### src/rtl/muldiv_hilo_unit.sv
// Iterative multiply/divide engine with architectural HI/LO registers.
// One shift-add (multiply) or restoring-divide step per cycle; results land in HI/LO at FIN.
module muldiv_hilo_unit #(
  parameter int WIDTH = 32,
  parameter int CNT_W = 6
) (
  input  logic             clk,
  input  logic             reset_n,
  input  logic             start,
  input  logic             op,
  input  logic             is_signed,
  input  logic [WIDTH-1:0] A,
  input  logic [WIDTH-1:0] B,
  input  logic             mthi,
  input  logic             mtlo,
  input  logic [WIDTH-1:0] wdata,
  output logic             busy,
  output logic             done,
  output logic             div_by_zero,
  output logic [WIDTH-1:0] hi,
  output logic [WIDTH-1:0] lo
);

  typedef enum logic [1:0] {
    IDLE = 2'd0,
    RUN  = 2'd1,
    FIN  = 2'd2
  } state_t;

  state_t state, state_nxt;

  logic [CNT_W-1:0] cnt;
  logic [WIDTH-1:0] acc_hi;
  logic [WIDTH-1:0] acc_lo;
  logic [WIDTH-1:0] opb;
  logic             op_div;
  logic             neg_q;
  logic             neg_r;
  logic             b_zero;

  logic [WIDTH-1:0]   abs_a;
  logic [WIDTH-1:0]   abs_b;
  logic [2*WIDTH-1:0] step_mul;
  logic [2*WIDTH-1:0] step_div;
  logic [2*WIDTH-1:0] prod_neg;
  logic [WIDTH-1:0]   fin_hi;
  logic [WIDTH-1:0]   fin_lo;

  function automatic logic [WIDTH-1:0] abs_val(input logic [WIDTH-1:0] v, input logic sgn);
    return (sgn && v[WIDTH-1]) ? (~v + WIDTH'(1)) : v;
  endfunction

  // Add multiplicand into the upper half when the current multiplier bit is set, then shift right.
  function automatic logic [2*WIDTH-1:0] mul_step(input logic [WIDTH-1:0] h,
                                                  input logic [WIDTH-1:0] l,
                                                  input logic [WIDTH-1:0] mcand);
    logic [WIDTH:0] sum;
    sum = {1'b0, h} + (l[0] ? {1'b0, mcand} : {(WIDTH+1){1'b0}});
    return {sum, l[WIDTH-1:1]};
  endfunction

  // Restoring step: shift the next dividend bit into the remainder and keep the trial
  // subtraction only when it does not borrow; the shifted-out sh[WIDTH] is zero on borrow.
  function automatic logic [2*WIDTH-1:0] div_step(input logic [WIDTH-1:0] h,
                                                  input logic [WIDTH-1:0] l,
                                                  input logic [WIDTH-1:0] dvs);
    logic [WIDTH:0] sh;
    logic [WIDTH:0] diff;
    logic           borrow;
    sh     = {h, l[WIDTH-1]};
    diff   = sh - {1'b0, dvs};
    borrow = (sh < {1'b0, dvs});
    return {(borrow ? sh[WIDTH-1:0] : diff[WIDTH-1:0]), l[WIDTH-2:0], ~borrow};
  endfunction

  assign abs_a    = abs_val(A, is_signed);
  assign abs_b    = abs_val(B, is_signed);
  assign step_mul = mul_step(acc_hi, acc_lo, opb);
  assign step_div = div_step(acc_hi, acc_lo, opb);
  assign prod_neg = {(2*WIDTH){1'b0}} - {acc_hi, acc_lo};
  assign busy     = (state != IDLE);

  // Sign fixup; divide-by-zero forces an all-ones quotient and leaves the dividend as remainder.
  always_comb begin
    fin_hi = acc_hi;
    fin_lo = acc_lo;
    if (!op_div) begin
      if (neg_q) begin
        fin_hi = prod_neg[2*WIDTH-1:WIDTH];
        fin_lo = prod_neg[WIDTH-1:0];
      end
    end else begin
      fin_hi = neg_r ? (~acc_hi + WIDTH'(1)) : acc_hi;
      if (b_zero) begin
        fin_lo = {WIDTH{1'b1}};
      end else if (neg_q) begin
        fin_lo = ~acc_lo + WIDTH'(1);
      end
    end
  end

  always_comb begin
    state_nxt = state;
    case (state)
      IDLE:    if (start) state_nxt = RUN;
      RUN:     if (cnt == CNT_W'(WIDTH-1)) state_nxt = FIN;
      FIN:     state_nxt = IDLE;
      default: state_nxt = IDLE;
    endcase
  end

  always_ff @(posedge clk or negedge reset_n) begin
    if (!reset_n) begin
      state       <= IDLE;
      cnt         <= '0;
      done        <= 1'b0;
      div_by_zero <= 1'b0;
      hi          <= '0;
      lo          <= '0;
    end else begin
      state <= state_nxt;
      done  <= (state == FIN);
      case (state)
        IDLE: begin
          if (start) begin
            cnt <= '0;
          end else begin
            if (mthi) hi <= wdata;
            if (mtlo) lo <= wdata;
          end
        end
        RUN: cnt <= cnt + CNT_W'(1);
        FIN: begin
          hi          <= fin_hi;
          lo          <= fin_lo;
          div_by_zero <= op_div & b_zero;
        end
        default: ;
      endcase
    end
  end

  // Datapath registers carry no reset; they are fully reloaded on every accepted start.
  always_ff @(posedge clk) begin
    if (state == IDLE && start) begin
      op_div <= op;
      neg_q  <= is_signed & (A[WIDTH-1] ^ B[WIDTH-1]);
      neg_r  <= is_signed & A[WIDTH-1];
      b_zero <= (B == '0);
      acc_hi <= '0;
      acc_lo <= op ? abs_a : abs_b;
      opb    <= op ? abs_b : abs_a;
    end else if (state == RUN) begin
      {acc_hi, acc_lo} <= op_div ? step_div : step_mul;
    end
  end

endmodule

### config.mk
export PLATFORM = asap7
export DESIGN_NAME = muldiv_hilo_unit
export DESIGN_NICKNAME = d
export VERILOG_FILES = /design/src/rtl/muldiv_hilo_unit.sv
export SDC_FILE = /design/constraint.sdc
export NUM_CORES = 1
export LEC_CHECK = 0
export BUFFER_PORTS_ARGS = -buffer_cell BUFx4_ASAP7_75t_R
export CORE_MARGIN = 1
export CORE_UTILIZATION = 40
export CORNER = TC
export CTS_CLUSTER_SIZE = 40
export DETAILED_ROUTE_END_ITERATION = 16
export HOLD_SLACK_MARGIN = 15.0
export PLACE_DENSITY_LB_ADDON = 0.25
export RECOVER_POWER = 50
export SLEW_MARGIN = 5
export SYNTH_ARGS = -nofsm -noshare
export SYNTH_HDL_FRONTEND = slang
export SYNTH_SLANG_ARGS = --single-unit
### constraint.sdc
# times in ps, capacitances in fF
create_clock -name clk -period 715 [get_ports clk]
set_input_delay 143 -clock clk [delete_from_list [all_inputs] [get_ports clk]]
set_output_delay 143 -clock clk [all_outputs]
set_load 0.5 [all_outputs]
Yosys cells after proc, flatten, opt, wreduce, memory -nomap -nowiden

Index checks and enable logic that the tools add are counted.

Input port bits: 103
Register bits: 174

$lt $le $gt $ge: 1
Reduce and logical (&&, ||, !) cells: 13
Bitwise operators: 9
Muxes and demuxes: 27
Equality and inequality tests: 8
Add/subtract/negate cells: 8

Operator list:

| cell                    | number |
|---|---|
| $mux W32                | 19 |
| $add A32 B1 Y32 const B | 4 |
| $not A32 Y32            | 4 |
| $pmux W32 S2            | 2 |
| $mux W64                | 1 |
| $sub A1 B64 Y64 const A | 1 |
| $add A32 B32 Y33        | 1 |
| $lt A33 B32 Y1          | 1 |
| $logic_not A32 Y1       | 1 |
| $sub A32 B32 Y32        | 1 |
| $pmux W6 S2             | 1 |
| $ne A2 B2 Y1 const B    | 5 |
| $reduce_bool A2 Y1      | 4 |
| $add A6 B1 Y6 const B   | 1 |
| $eq A6 B5 Y1 const B    | 1 |
| $mux W6                 | 1 |
| $reduce_and A3 Y1       | 2 |
| $mux W2                 | 2 |
| $pmux W2 S2             | 1 |
| $reduce_and A2 Y1       | 2 |
| $and A1 B1 Y1           | 3 |
| $logic_and A1 B1 Y1     | 3 |
| $eq A2 B1 Y1 const B    | 1 |
| $eq A2 B2 Y1 const B    | 1 |
| 3 further kinds         | 3 |

Longest topological paths before layout

Gate-level depths: netlist (run 1).

Word-level depth: 6
Depth in mapped cells: 18

Worst setup path after synthesis (run 1)

No wires, ideal clock.

Kind: register to register
Start point: reg acc_lo[0]
End point: reg acc_hi[21]
Stages on the path, launching flop included: 19
Data required time: 694.8 ps
Setup slack: 89.5 ps
Buffers on the path: 6
Arrival time: 605.4 ps
Period minus slack after synthesis: 625.5 ps
Cell sequence: DFFHQNx1 BUFx2 BUFx2 BUFx2 BUFx2 BUFx2 BUFx2 OR2x2 FAx1 INVx1 OR4x1 OA21x2 AO21x1 AO21x1 AO21x1 AND2x2 XNOR2x2 AO221x1 OA211x2

Cells in the longest elaborated chain, start to end: 3

Ends and longest elaborated chain:

| item                   | RTL line | source |
|---|---|---|
| start, declared        | 34       | `logic [WIDTH-1:0] acc_lo;` |
| start signal, assigned | 151      | `acc_lo <= op ? abs_a : abs_b;` |
| start signal, assigned | 154      | `{acc_hi, acc_lo} <= op_div ? step_div : step_mul;` |
| $mux W32               | 58       | `sum = {1'b0, h} + (l[0] ? {1'b0, mcand} : {(WIDTH+1){1'b0}});` |
| $add A32 B32 Y33       | 58       |  |
| $mux W64               | 154      |  |
| end signal, assigned   | 154      |  |
| end, declared          | 33       | `logic [WIDTH-1:0] acc_hi;` |

Every way passes these cells.
A chain may end at the register's enable or synchronous reset.

Worst setup path after layout (run 1)

Start point: reg acc_hi[24]
End point: reg acc_hi[9]

Cells in the longest elaborated chain, start to end: 3

Ends and longest elaborated chain:

| item           | RTL line | source |
|---|---|---|
| $lt A33 B32 Y1 | 72       | `borrow = (sh < {1'b0, dvs});` |
| $mux W32       | 73       | `return {(borrow ? sh[WIDTH-1:0] : diff[WIDTH-1:0]), l[WIDTH-2:0], ~borrow};` |
| $mux W64       | 154      |  |

Every way passes these cells.

==> results of run 1 <==
-- metrics by stage --
| stage | utilization (%) | area [sq um] |
|---|---|---|
| global placement | 43.02 | 291.5 |
| CTS | 44.38 | 300.7 |
| finish | 44.37 | 300.6 |
| floorplan | - | 277.8 |
| global route | 44.37 | 300.6 |
| detailed placement | 43.02 | 291.5 |
-- worst max-delay path: cells and delay by family, from the launching register on --
kind / cells / cell delay (ps)
compound gates: 6 / 254
buf+inv: 2 / 104
flops: 1 / 99
simple gates: 2 / 81
xor+xnor: 1 / 25
-- cells in the final DEF (no fill, tap or decap), drive strengths merged, types with 20 or more instances in the layout --
cell	count
OA211	110
AND4	40
OR3	80
OR2	55
INV	159
AO22	20
MAJ	28
OA21	144
XOR2	34
DFFHQN	100
AO21	240
OR4	27
TIEHI	74
XNOR2	219
AND3	86
DFFASRHQN	74
NAND2	129
BUF	215
OAI21	28
NOR2	72
AO221	30
AND2	180
AOI21	106
-- where the power goes --
group | internal, W | switching [W]
logic | 0.00162 | 0.00133
clock network | 0.000177 | 0.000159
registers | 0.000557 | 0.000307
-- area by class of cell --
type	count	share of cell area (%)
Clock buffer	17	1.766
Multi-Input combinational cell	1767	65.64
Tie cell	74	1.077
Inverter	154	2.251
Timing Repair Buffer	198	6.572
Sequential cell	174	19.05
Tap cell	241	2.338
Clock inverter	15	1.305
-- flip-flops by register name, indices dropped and copies added, names as in the netlist --
register,flops
lo,32
cnt,6
neg_q,1
neg_r,1
op_div,1
acc_hi,32
done,1
state,2
opb,32
div_by_zero,1
b_zero,1
acc_lo,32
hi,32
-- metal layers --
metal / vias up / track usage, %
M1: 8164 / -
M2: 12757 / 29.33
M5: 2 / 2.595
M6: 0 / 0
M7: - / 0
M4: 153 / 3.622
M3: 1623 / 22.63
-- worst paths after layout --
path / from / end / slack (ps) / depth (start not counted)
setup / recovery: acc_hi[24] / acc_hi[9] / 132 / 11
max in group asynchronous: reset_n / lo[13] / 514 / 1
hold / removal: lo[14] / lo[14] / 57 / 1
hold reg to reg: lo[14] / lo[14] / 57 / 1
setup reg to reg: acc_hi[24] / acc_hi[9] / 132 / 11
min in group asynchronous: reset_n / lo[16] / 126 / 1
-- logic make-up after synthesis --
| kind of cell | count (synthesis) |
|---|---|
| compound gates | 768 |
| xor+xnor | 253 |
| fa+ha+maj | 30 |
| buf+inv | 333 |
| flops | 174 |
| other cells | 1 |
| simple gates | 716 |
==> run_results.csv, run 1 <==
group,metric,value,unit
outcome,status,"finished with violations",
outcome,violations,"max-slew violations",
synth,ys_ff_latch,174,
synth,synth_top_area_share,12.79,%
layout,syn_to_final_growth,9.467,%
synth,synth_cell_types,43,
clocking,root_buffer,"BUFx8",
clocking,cts_tree,"done",
flow_run,drv_cap,0,
global_route,grt_max_degree,77,
floorplanning,row_count,96,
synth,synthAdderAreaFrac,1.487,%
sta,worst_pin_slew,333.4,ps
global_route,gr-total-overflow,0,
synth,syn-mean-instance-area,0.1207,sq um
synth,synth_comb_area_leader,"compound AO/OA/AOI/OAI gates",
hold_path,hp-class,"reg2reg",
sta,tns,0,ps
layout,final_nets,2491,
synth,synth.most_common_cell,"AO21x1",
pwr,peakVddDrop,4426,uV
floorplanning,die_x,28.20,um
floorplanning,initial_core_util,40.53,%
worst_setup_path,critical_path.most_common_cell,"OA211x2",
synth,synth.cell_area,274.6,sq um
clocking,cts_max_path_buffers,2,
clocking,cts_made_buffers,17,
worst_setup_path,cpPeakStageDelay,99,ps
sta,period_share,81.55,%
worst_setup_path,crit_fanout,37,
floorplanning,coreArea,677.4,sq um
sta,period_needed,583.1,ps
placed_design,finalWeightedCongestion,0.6332,
synth,synth.top_cells.by_count,"AO21x1, XNOR2x2, AND2x2",
clocking,postCtsHoldBufs,0,
synth,synth_warnings,1,
layout,n_antenna_cell,0,
worst_setup_path,worst_ep_required_time,790,ps
drt,via_per_inst,8.598,
synth,async_reset_ff_share,42.53,%
pwr,power_density,13820,nW/um^2
worst_setup_path,crit_chain,"INVx1, OA211x2, OA31x2, OA211x2, OR5x1, AO211x2, BUFx3, AND2x2, XNOR2x2, AO21x1, OA211x2",
drt,num_vias,22699,
pwr,p_leak,237.6,nW
layout,nFillCells,3449,
clocking,post-cts-setup-buffer-count,0,
clocking,post_cts_resized,0,
synth,yosys.area_share.simple,23.95,%
drt,wl_m4,952,um
worst_setup_path,setup.worst_path.end_class,"register",
synth,synth-xor-area-share,14.78,%
pwr,power,0.004155,W
worst_setup_path,slowest_stage,"DFFHQNx1",
synth,yosysTopAreaCell,"XNOR2x2",
sta,whs,57.26,ps
drt,first_iter_violations,548,
sta,finClkSkew,12.16,ps
layout,regArea,57.27,sq um
drt,routed_wl,8082,um
global_route,grt_usage,11.89,%
sta,relSlewSlack,-4.186,%
drt,route.m3.wl,3781,um
synth,synthCells,2275,
sta,setup-violations-final,0,
placed_design,detailed_place_hpwl,6259,um
clocking,cts.sinks,174,
placed_design,place_inst,2608,
placed_design,place.port_buffers,169,
sta,finalWorstSetupSlack,131.9,ps
clocking,cts.clk_slew.worst_paths,19,ps
global_route,grt_pass1_wl,11720,um
floorplanning,die_h,28.20,um
drt,drtPass1Iterations,4,
worst_setup_path,startpoint_type,"register",
sta,hold_viol_final,0,
sta,fmax,1.715,GHz
placed_design,post-place-ws,144.7,ps
layout,stdcell_count,2640,
drt,wl_m2,3152,um
drt,wire_per_inst,3.061,um
worst_setup_path,worstSetupPathType,"reg2reg",
synth,synth_flop_cell,"DFFHQNx1",
synth,synth_area_leaders,"XNOR2x2, DFFHQNx1, DFFASRHQNx1",
synth,synth_compound_gate_area_share,31.64,%
floorplanning,boundaryPins,170,
drt,antenna_left,0,
drt,drc_errors,0,
floorplanning,dieArea,795.3,sq um
synth,yosysSeqAreaShare,20.83,%
worst_setup_path,critical_path_arrival,659,ps
clocking,htree_levels,4,
sta,grt_setup_unrepaired,"false",
layout,multiInputGateArea,197.3,sq um
global_route,grt_pass1_vias,19456,
clocking,clkLatencyLatePin,88,ps
sta,final-max-slew-violation-count,75,
layout,final_layout_size_suffix_gt1_share,43.31,%
Power figures use the tool's default switching activity.
==> inputs of run 2 (changes only) <==
Settings changed: ABC_AREA from default to 1.
Clock period 715 ps to 580 ps, I/O delays scaled along.
==> run 2 against run 1 <==
  * The run ends with max-capacitance violations, max-slew violations unresolved
  * Global-route usage is 0.67 points higher
  * Count of clock-buffer cells in the layout is 1 higher
  * Sequential share of layout area is 1.8 points lower
  * Register-to-register slack worse by 71 ps
  * Sequential power is 5.0% higher
  * Core utilization is 0.10 points lower
  * Via count is 11% higher
  * Final cell count is 22% higher
  * Critical endpoint is now acc_lo[0]
==> run_results.csv, run 2 <==
group,metric,value,unit
layout,mostFrequentLayoutCells,"INVx1, NAND2x1, AOI21x1, NOR2x1, OAI21x1",
sta,period_needed,519.3,ps
drt,antenna_left,0,
clocking,cts_tree,"done",
pwr,pwr-share-seq,19.3,%
synth,synth.cell_area,304.7,sq um
drt,wl_m4,1070,um
sta,period_share,89.54,%
placed_design,detailed_place_hpwl,7637,um
sta,final-max-slew-violation-count,120,
worst_setup_path,crit_chain,"NAND2x1, NOR2x1, BUFx2, INVx1, NOR2x1, BUFx2, INVx1, OA211x2, AOI22x1",
floorplanning,die_x,29.60,um
synth,synth_flop_cell,"DFFHQNx1",
pwr,power_switching_share,52.72,%
clocking,clkLatencyLatePin,94,ps
synth,synth_cell_types,46,
drt,first_iter_violations,574,
placed_design,finalWeightedCongestion,0.6310,
worst_setup_path,worst_ep_required_time,639,ps
drt,wl_m2,3517,um
floorplanning,row_count,101,
sta,hold_viol_final,0,
synth,synth.most_common_cell,"INVx1",
layout,regArea,57.23,sq um
global_route,grt_usage,12.56,%
pwr,peakVddDrop,4690,uV
worst_setup_path,slowest_stage,"DFFASRHQNx1",
worst_setup_path,startpoint_type,"register",
worst_setup_path,cpLargestDelayFamily,"buffers and inverters",
worst_setup_path,cpPeakStageDelay,82,ps
worst_setup_path,setup.worst_path.end_class,"register",
layout,syn_to_final_growth,9.121,%
global_route,grt_max_degree,75,
pwr,internal-power,0.002222,W
hold_path,hp-class,"in2reg",
outcome,violations,"max-capacitance violations, max-slew violations",
floorplanning,dieArea,876.0,sq um
floorplanning,boundaryPins,170,
layout,final_common_cell,"INVx1",
drt,wire_per_inst,2.871,um
synth,yosysSeqAreaShare,18.78,%
layout,multiInputGateArea,214.3,sq um
synth,synth_area_leaders,"AOI21x1, DFFHQNx1, DFFASRHQNx1",
drt,via_per_inst,7.826,
clocking,post-cts-setup-buffer-count,0,
sta,finClkSkew,19.42,ps
global_route,grt_pass1_wl,13270,um
clocking,htree_levels,4,
pwr,switchingPower,0.002477,W
worst_setup_path,worstSetupPathType,"reg2reg",
floorplanning,coreArea,751.0,sq um
floorplanning,die_h,29.60,um
sta,worst_pin_slew,475.6,ps
drt,routed.top_layer,"M5",
drt,num_vias,25128,
clocking,root_buffer,"BUFx8",
pwr,power_density,14130,nW/um^2
synth,async_reset_ff_share,42.53,%
synth,synth.top_cells.by_count,"INVx1, NAND2x1, AOI21x1",
sta,setup-violations-final,0,
clocking,post_cts_resized,0,
drt,route.m3.wl,4402,um
sta,tns,0,ps
clocking,cts.sinks,174,
drt,drc_errors,0,
drt,routed_wl,9218,um
pwr,clock_power_share,9.4,%
worst_setup_path,critical_path_arrival,578,ps
clocking,cts_max_path_buffers,2,
floorplanning,initial_core_util,40.57,%
worst_setup_path,crit_fanout,34,
sta,whs,54.89,ps
clocking,postCtsHoldBufs,0,
layout,n_antenna_cell,0,
flow_run,drv_cap,1,
sta,grt_setup_unrepaired,"false",
drt,drtPass1Iterations,4,
sta,relSlewSlack,-48.62,%
clocking,cts_made_buffers,17,
placed_design,place.port_buffers,169,
pwr,pwr-share-comb,71.3,%
outcome,status,"finished with violations",
synth,syn-mean-instance-area,0.1090,sq um
global_route,grt_pass1_vias,22071,
pwr,p_leak,256.2,nW
sta,fmax,1.926,GHz
worst_setup_path,crit_buf_inv,4,
synth,synth_top_area_share,11.26,%
global_route,gr-total-overflow,0,
layout,nFillCells,3971,
synth,ys_ff_latch,174,
synth,synth_warnings,1,
layout,final_layout_size_suffix_gt1_share,24.04,%
synth,yosysTopAreaCell,"AOI21x1",
synth,synthCells,2796,
layout,final_nets,3050,
clocking,cts.clk_slew.worst_paths,17,ps
==> run 2: cell count changes in the layout (fill, tap and decap cells not counted), moves of 108 or more <==
cell / change
OAI21x1: +179
INVx1: +293
NAND2x1: +186
AOI21x1: +188
NOR2x1: +177
OA211x2: -108
XNOR2x2: -182
==> run 2: final timing paths <==
path	start	endpoint	slack (ps)	depth (start not counted)
min reg2reg	lo[5]	lo[5]	58	1
max	state[1]	acc_lo[0]	61	9
min in group asynchronous	reset_n	lo[9]	91	1
max in group asynchronous	reset_n	hi[27]	395	1
max reg2reg	state[1]	acc_lo[0]	61	9
min	wdata[4]	hi[4]	55	3
==> run 2: power by group through the flow <==
stage                     Combinational (W)  Sequential, W  Clock (W)
final                               0.00335       0.000907   0.000442
after CTS                           0.00333       0.000899   0.000444
after detailed placement            0.00332       0.000909          0
after floorplan                     0.00301       0.000746          0
after global routing                0.00349       0.000913   0.000456
after global placement              0.00330       0.000908          0
==> run 2: per-stage QoR <==
step / setup slack (ps) / std cells / power, W / cell area, sq um / util (%)
6_report: 60.68 / 3211 / 0.004699 / 332.5 / 44.27
5_1_grt: 48.91 / 3211 / 0.004855 / 332.5 / 44.27
4_1_cts: 97.30 / 3211 / 0.004671 / 332.7 / 44.30
3_5_place_dp: 103.2 / 3179 / 0.004228 / 323.3 / 43.05
3_3_place_gp: 106.0 / 3179 / 0.004205 / 323.3 / 43.05
2_1_floorplan: 184.9 / 2869 / 0.003760 / 307.9 / -
==> run 2: layout make-up <==
class	instances	area share [%]
clock buffers	18	1.728
clock inverters	14	1.096
inverters	462	6.161
multi-input cells	2011	64.46
flip-flops and latches	174	17.21
well taps	253	2.219
tie cells	74	0.9736
repair buffers	205	6.148
==> run 2: per-layer routing <==
layer	track usage, %	vias to the layer above
M5	2.440	0
M7	0	-
M4	3.494	178
M2	30.42	13786
M3	24.83	1825
M6	0	0
M1	-	9339
==> run 2: worst register-to-register path, delay by kind of cell (launching register included) <==
family	cells	stage delay, ps
AO/OA/AOI/OAI	2	76
flip-flops	1	82
buffers and inverters	4	243
AND/OR/NAND/NOR	3	88
==> run 2: logic make-up (layout without fill, tap and decap cells) <==
family          count (synthesis)  after routing  share of synthesized area [%]
other cells                     1             74                        0.01436
fa+ha+maj                       6              6                         0.3063
compound gates                940            940                          34.61
xor+xnor                      130            130                          6.848
buf+inv                       610            699                          10.87
flops                         174            174                          18.78
simple gates                  935            935                          28.57
==> inputs of run 3 (changes only) <==
Settings changed: ABC_AREA 1 to 0.
==> run 3 against run 2 <==
  * The flow finishes with violations (max-slew violations)
  * Worst hold slack better by 2.8 ps
  * Via count shrank 9.7%
  * Clock power fell by 9.5%
  * Non-clock buffer count grew 25
  * Largest cell class unchanged
==> run_results.csv, run 3 (synthesis gave the netlist of run 1 again) <==
group,metric,value,unit
drt,wire_per_inst,3.036,um
layout,syn_to_final_growth,10.37,%
worst_setup_path,worstSetupPathType,"reg2reg",
global_route,grt_pass1_wl,11810,um
placed_design,finalWeightedCongestion,0.6114,
clocking,clkLatencyLatePin,85,ps
sta,period_needed,518.0,ps
sta,period_share,89.30,%
worst_setup_path,r2r-start,"acc_lo[0]",
sta,setup-violations-final,0,
placed_design,detailed_place_hpwl,6403,um
placed_design,place.port_buffers,169,
sta,final-max-slew-violation-count,75,
clocking,post_cts_resized,0,
drt,routed_wl,8112,um
floorplanning,die_x,28.20,um
floorplanning,boundaryPins,170,
clocking,cts_made_buffers,17,
pwr,peakVddDrop,6186,uV
floorplanning,row_count,96,
layout,nFillCells,3497,
sta,relSlewSlack,-15.66,%
worst_setup_path,critical_path_arrival,587,ps
worst_setup_path,worst_ep_required_time,649,ps
global_route,grt_usage,12.01,%
layout,n_antenna_cell,0,
sta,grt_setup_unrepaired,"false",
floorplanning,initial_core_util,40.53,%
worst_setup_path,setup.worst_path.end_class,"register",
sta,worst_pin_slew,370.1,ps
drt,drc_errors,0,
worst_setup_path,startpoint,"acc_lo[0]",
global_route,gr-total-overflow,0,
layout,regArea,57.27,sq um
worst_setup_path,r2r_end,"acc_hi[28]",
clocking,htree_levels,4,
clocking,cts_tree,"done",
worst_setup_path,crit_fanout,70,
global_route,grt_max_degree,87,
clocking,cts.clk_slew.worst_paths,17,ps
floorplanning,dieArea,795.3,sq um
flow_run,drv_cap,0,
layout,final_layout_size_suffix_gt1_share,44.06,%
layout,multiInputGateArea,197.3,sq um
layout,stdcell_count,2672,
sta,tns,0,ps
worst_setup_path,startpoint_type,"register",
floorplanning,die_h,28.20,um
sta,hold_viol_final,0,
clocking,post-cts-setup-buffer-count,0,
clocking,root_buffer,"BUFx8",
clocking,cts_max_path_buffers,2,
sta,fmax,1.931,GHz
layout,final_common_cell,"AO21x1",
layout,mostFrequentLayoutCells,"AO21x1, XNOR2x2, AND2x2, BUFx4, INVx1",
floorplanning,coreArea,677.4,sq um
outcome,status,"finished with violations",
pwr,power_density,16980,nW/um^2
clocking,cts.sinks,174,
worst_setup_path,crit_end,"acc_hi[28]",
drt,first_iter_violations,522,
drt,antenna_left,0,
outcome,violations,"max-slew violations",
drt,drtPass1Iterations,6,
clocking,postCtsHoldBufs,0,
sta,finClkSkew,8.034,ps
hold_path,hp-class,"reg2reg",
pwr,p_leak,241.3,nW
drt,via_per_inst,8.490,
placed_design,place_inst,2640,
worst_setup_path,regToRegSetupSlack,62,ps
layout,final_nets,2523,
drt,num_vias,22686,
worst_setup_path,worstRegToRegCells,11,
global_route,grt_pass1_vias,19781,
run 3: cell count changes in the layout (fill, tap and decap cells not counted), moves of 58 or more:
cell,change
INVx1,-293
AOI21x1,-188
NAND2x1,-186
XNOR2x2,+182
OAI21x1,-179
NOR2x1,-177
OA211x2,+108
XOR2x2,-58
run 3: worst min path at each step:
stage / startpoint / to / slack, ps / cells past startpoint
final: lo[4] / lo[4] / 58 / 1
after global routing: lo[4] / lo[4] / 59 / 1
after CTS: lo[11] / lo[11] / 58 / 1
after detailed placement: lo[8] / lo[8] / 58 / 1
after global placement: lo[11] / lo[11] / 58 / 1
after floorplan: b_zero / b_zero / 49 / 1
run 3: cell type report:
class / instances / area share (%)
Timing Repair Buffer: 230 / 7.529
Tap cell: 241 / 2.319
Clock inverter: 13 / 1.010
Sequential cell: 174 / 18.90
Multi-Input combinational cell: 1767 / 65.10
Clock buffer: 19 / 1.843
Tie cell: 74 / 1.068
Inverter: 154 / 2.232
run 3: report_power, final:
group,switching [W],total (W),internal [W]
Sequential,0.000326,0.00101,0.000688
Clock,0.000181,0.000400,0.000218
Combinational,0.00170,0.00373,0.00204
run 3: worst max-delay path, cell delays in order, from the launching register on:
cell	delay, ps
DFFHQNx3	80
BUFx6f	36
OR3x1	55
AND2x2	27
NAND2x1	21
OAI22x1	19
AO221x1	46
AO21x1	40
AO21x1	34
AO221x1	30
OA211x2	37
OAI21x1	9
run 3: metal layers:
| metal | routed length [um] | global-route usage [%] | up-vias | part of all wire (%) |
|---|---|---|---|---|
| M4 | 959 | 3.274 | 153 | 12 |
| M7 | 0 | 0 | - | 0 |
| M1 | - | - | 8228 | - |
| M6 | 0 | 0 | 0 | 0 |
| M3 | 3886 | 23.83 | 1645 | 48 |
| M5 | 185 | 2.439 | 0 | 2.3 |
| M2 | 3081 | 29.01 | 12660 | 38 |
run 3: per-stage QoR:
stage,instance area (sq um),total power [W],worst slack (ps),util [%],hold WS [ps]
2_1_floorplan,277.9,0.004152,1.542,-,49.38
3_3_place_gp,294.5,0.004689,50.86,43.48,57.64
3_5_place_dp,294.5,0.004717,50.51,43.48,57.97
4_1_cts,303.2,0.005115,84.78,44.76,57.66
5_1_grt,303.1,0.005309,58.04,44.74,58.72
6_report,303.1,0.005147,62.04,44.74,57.72
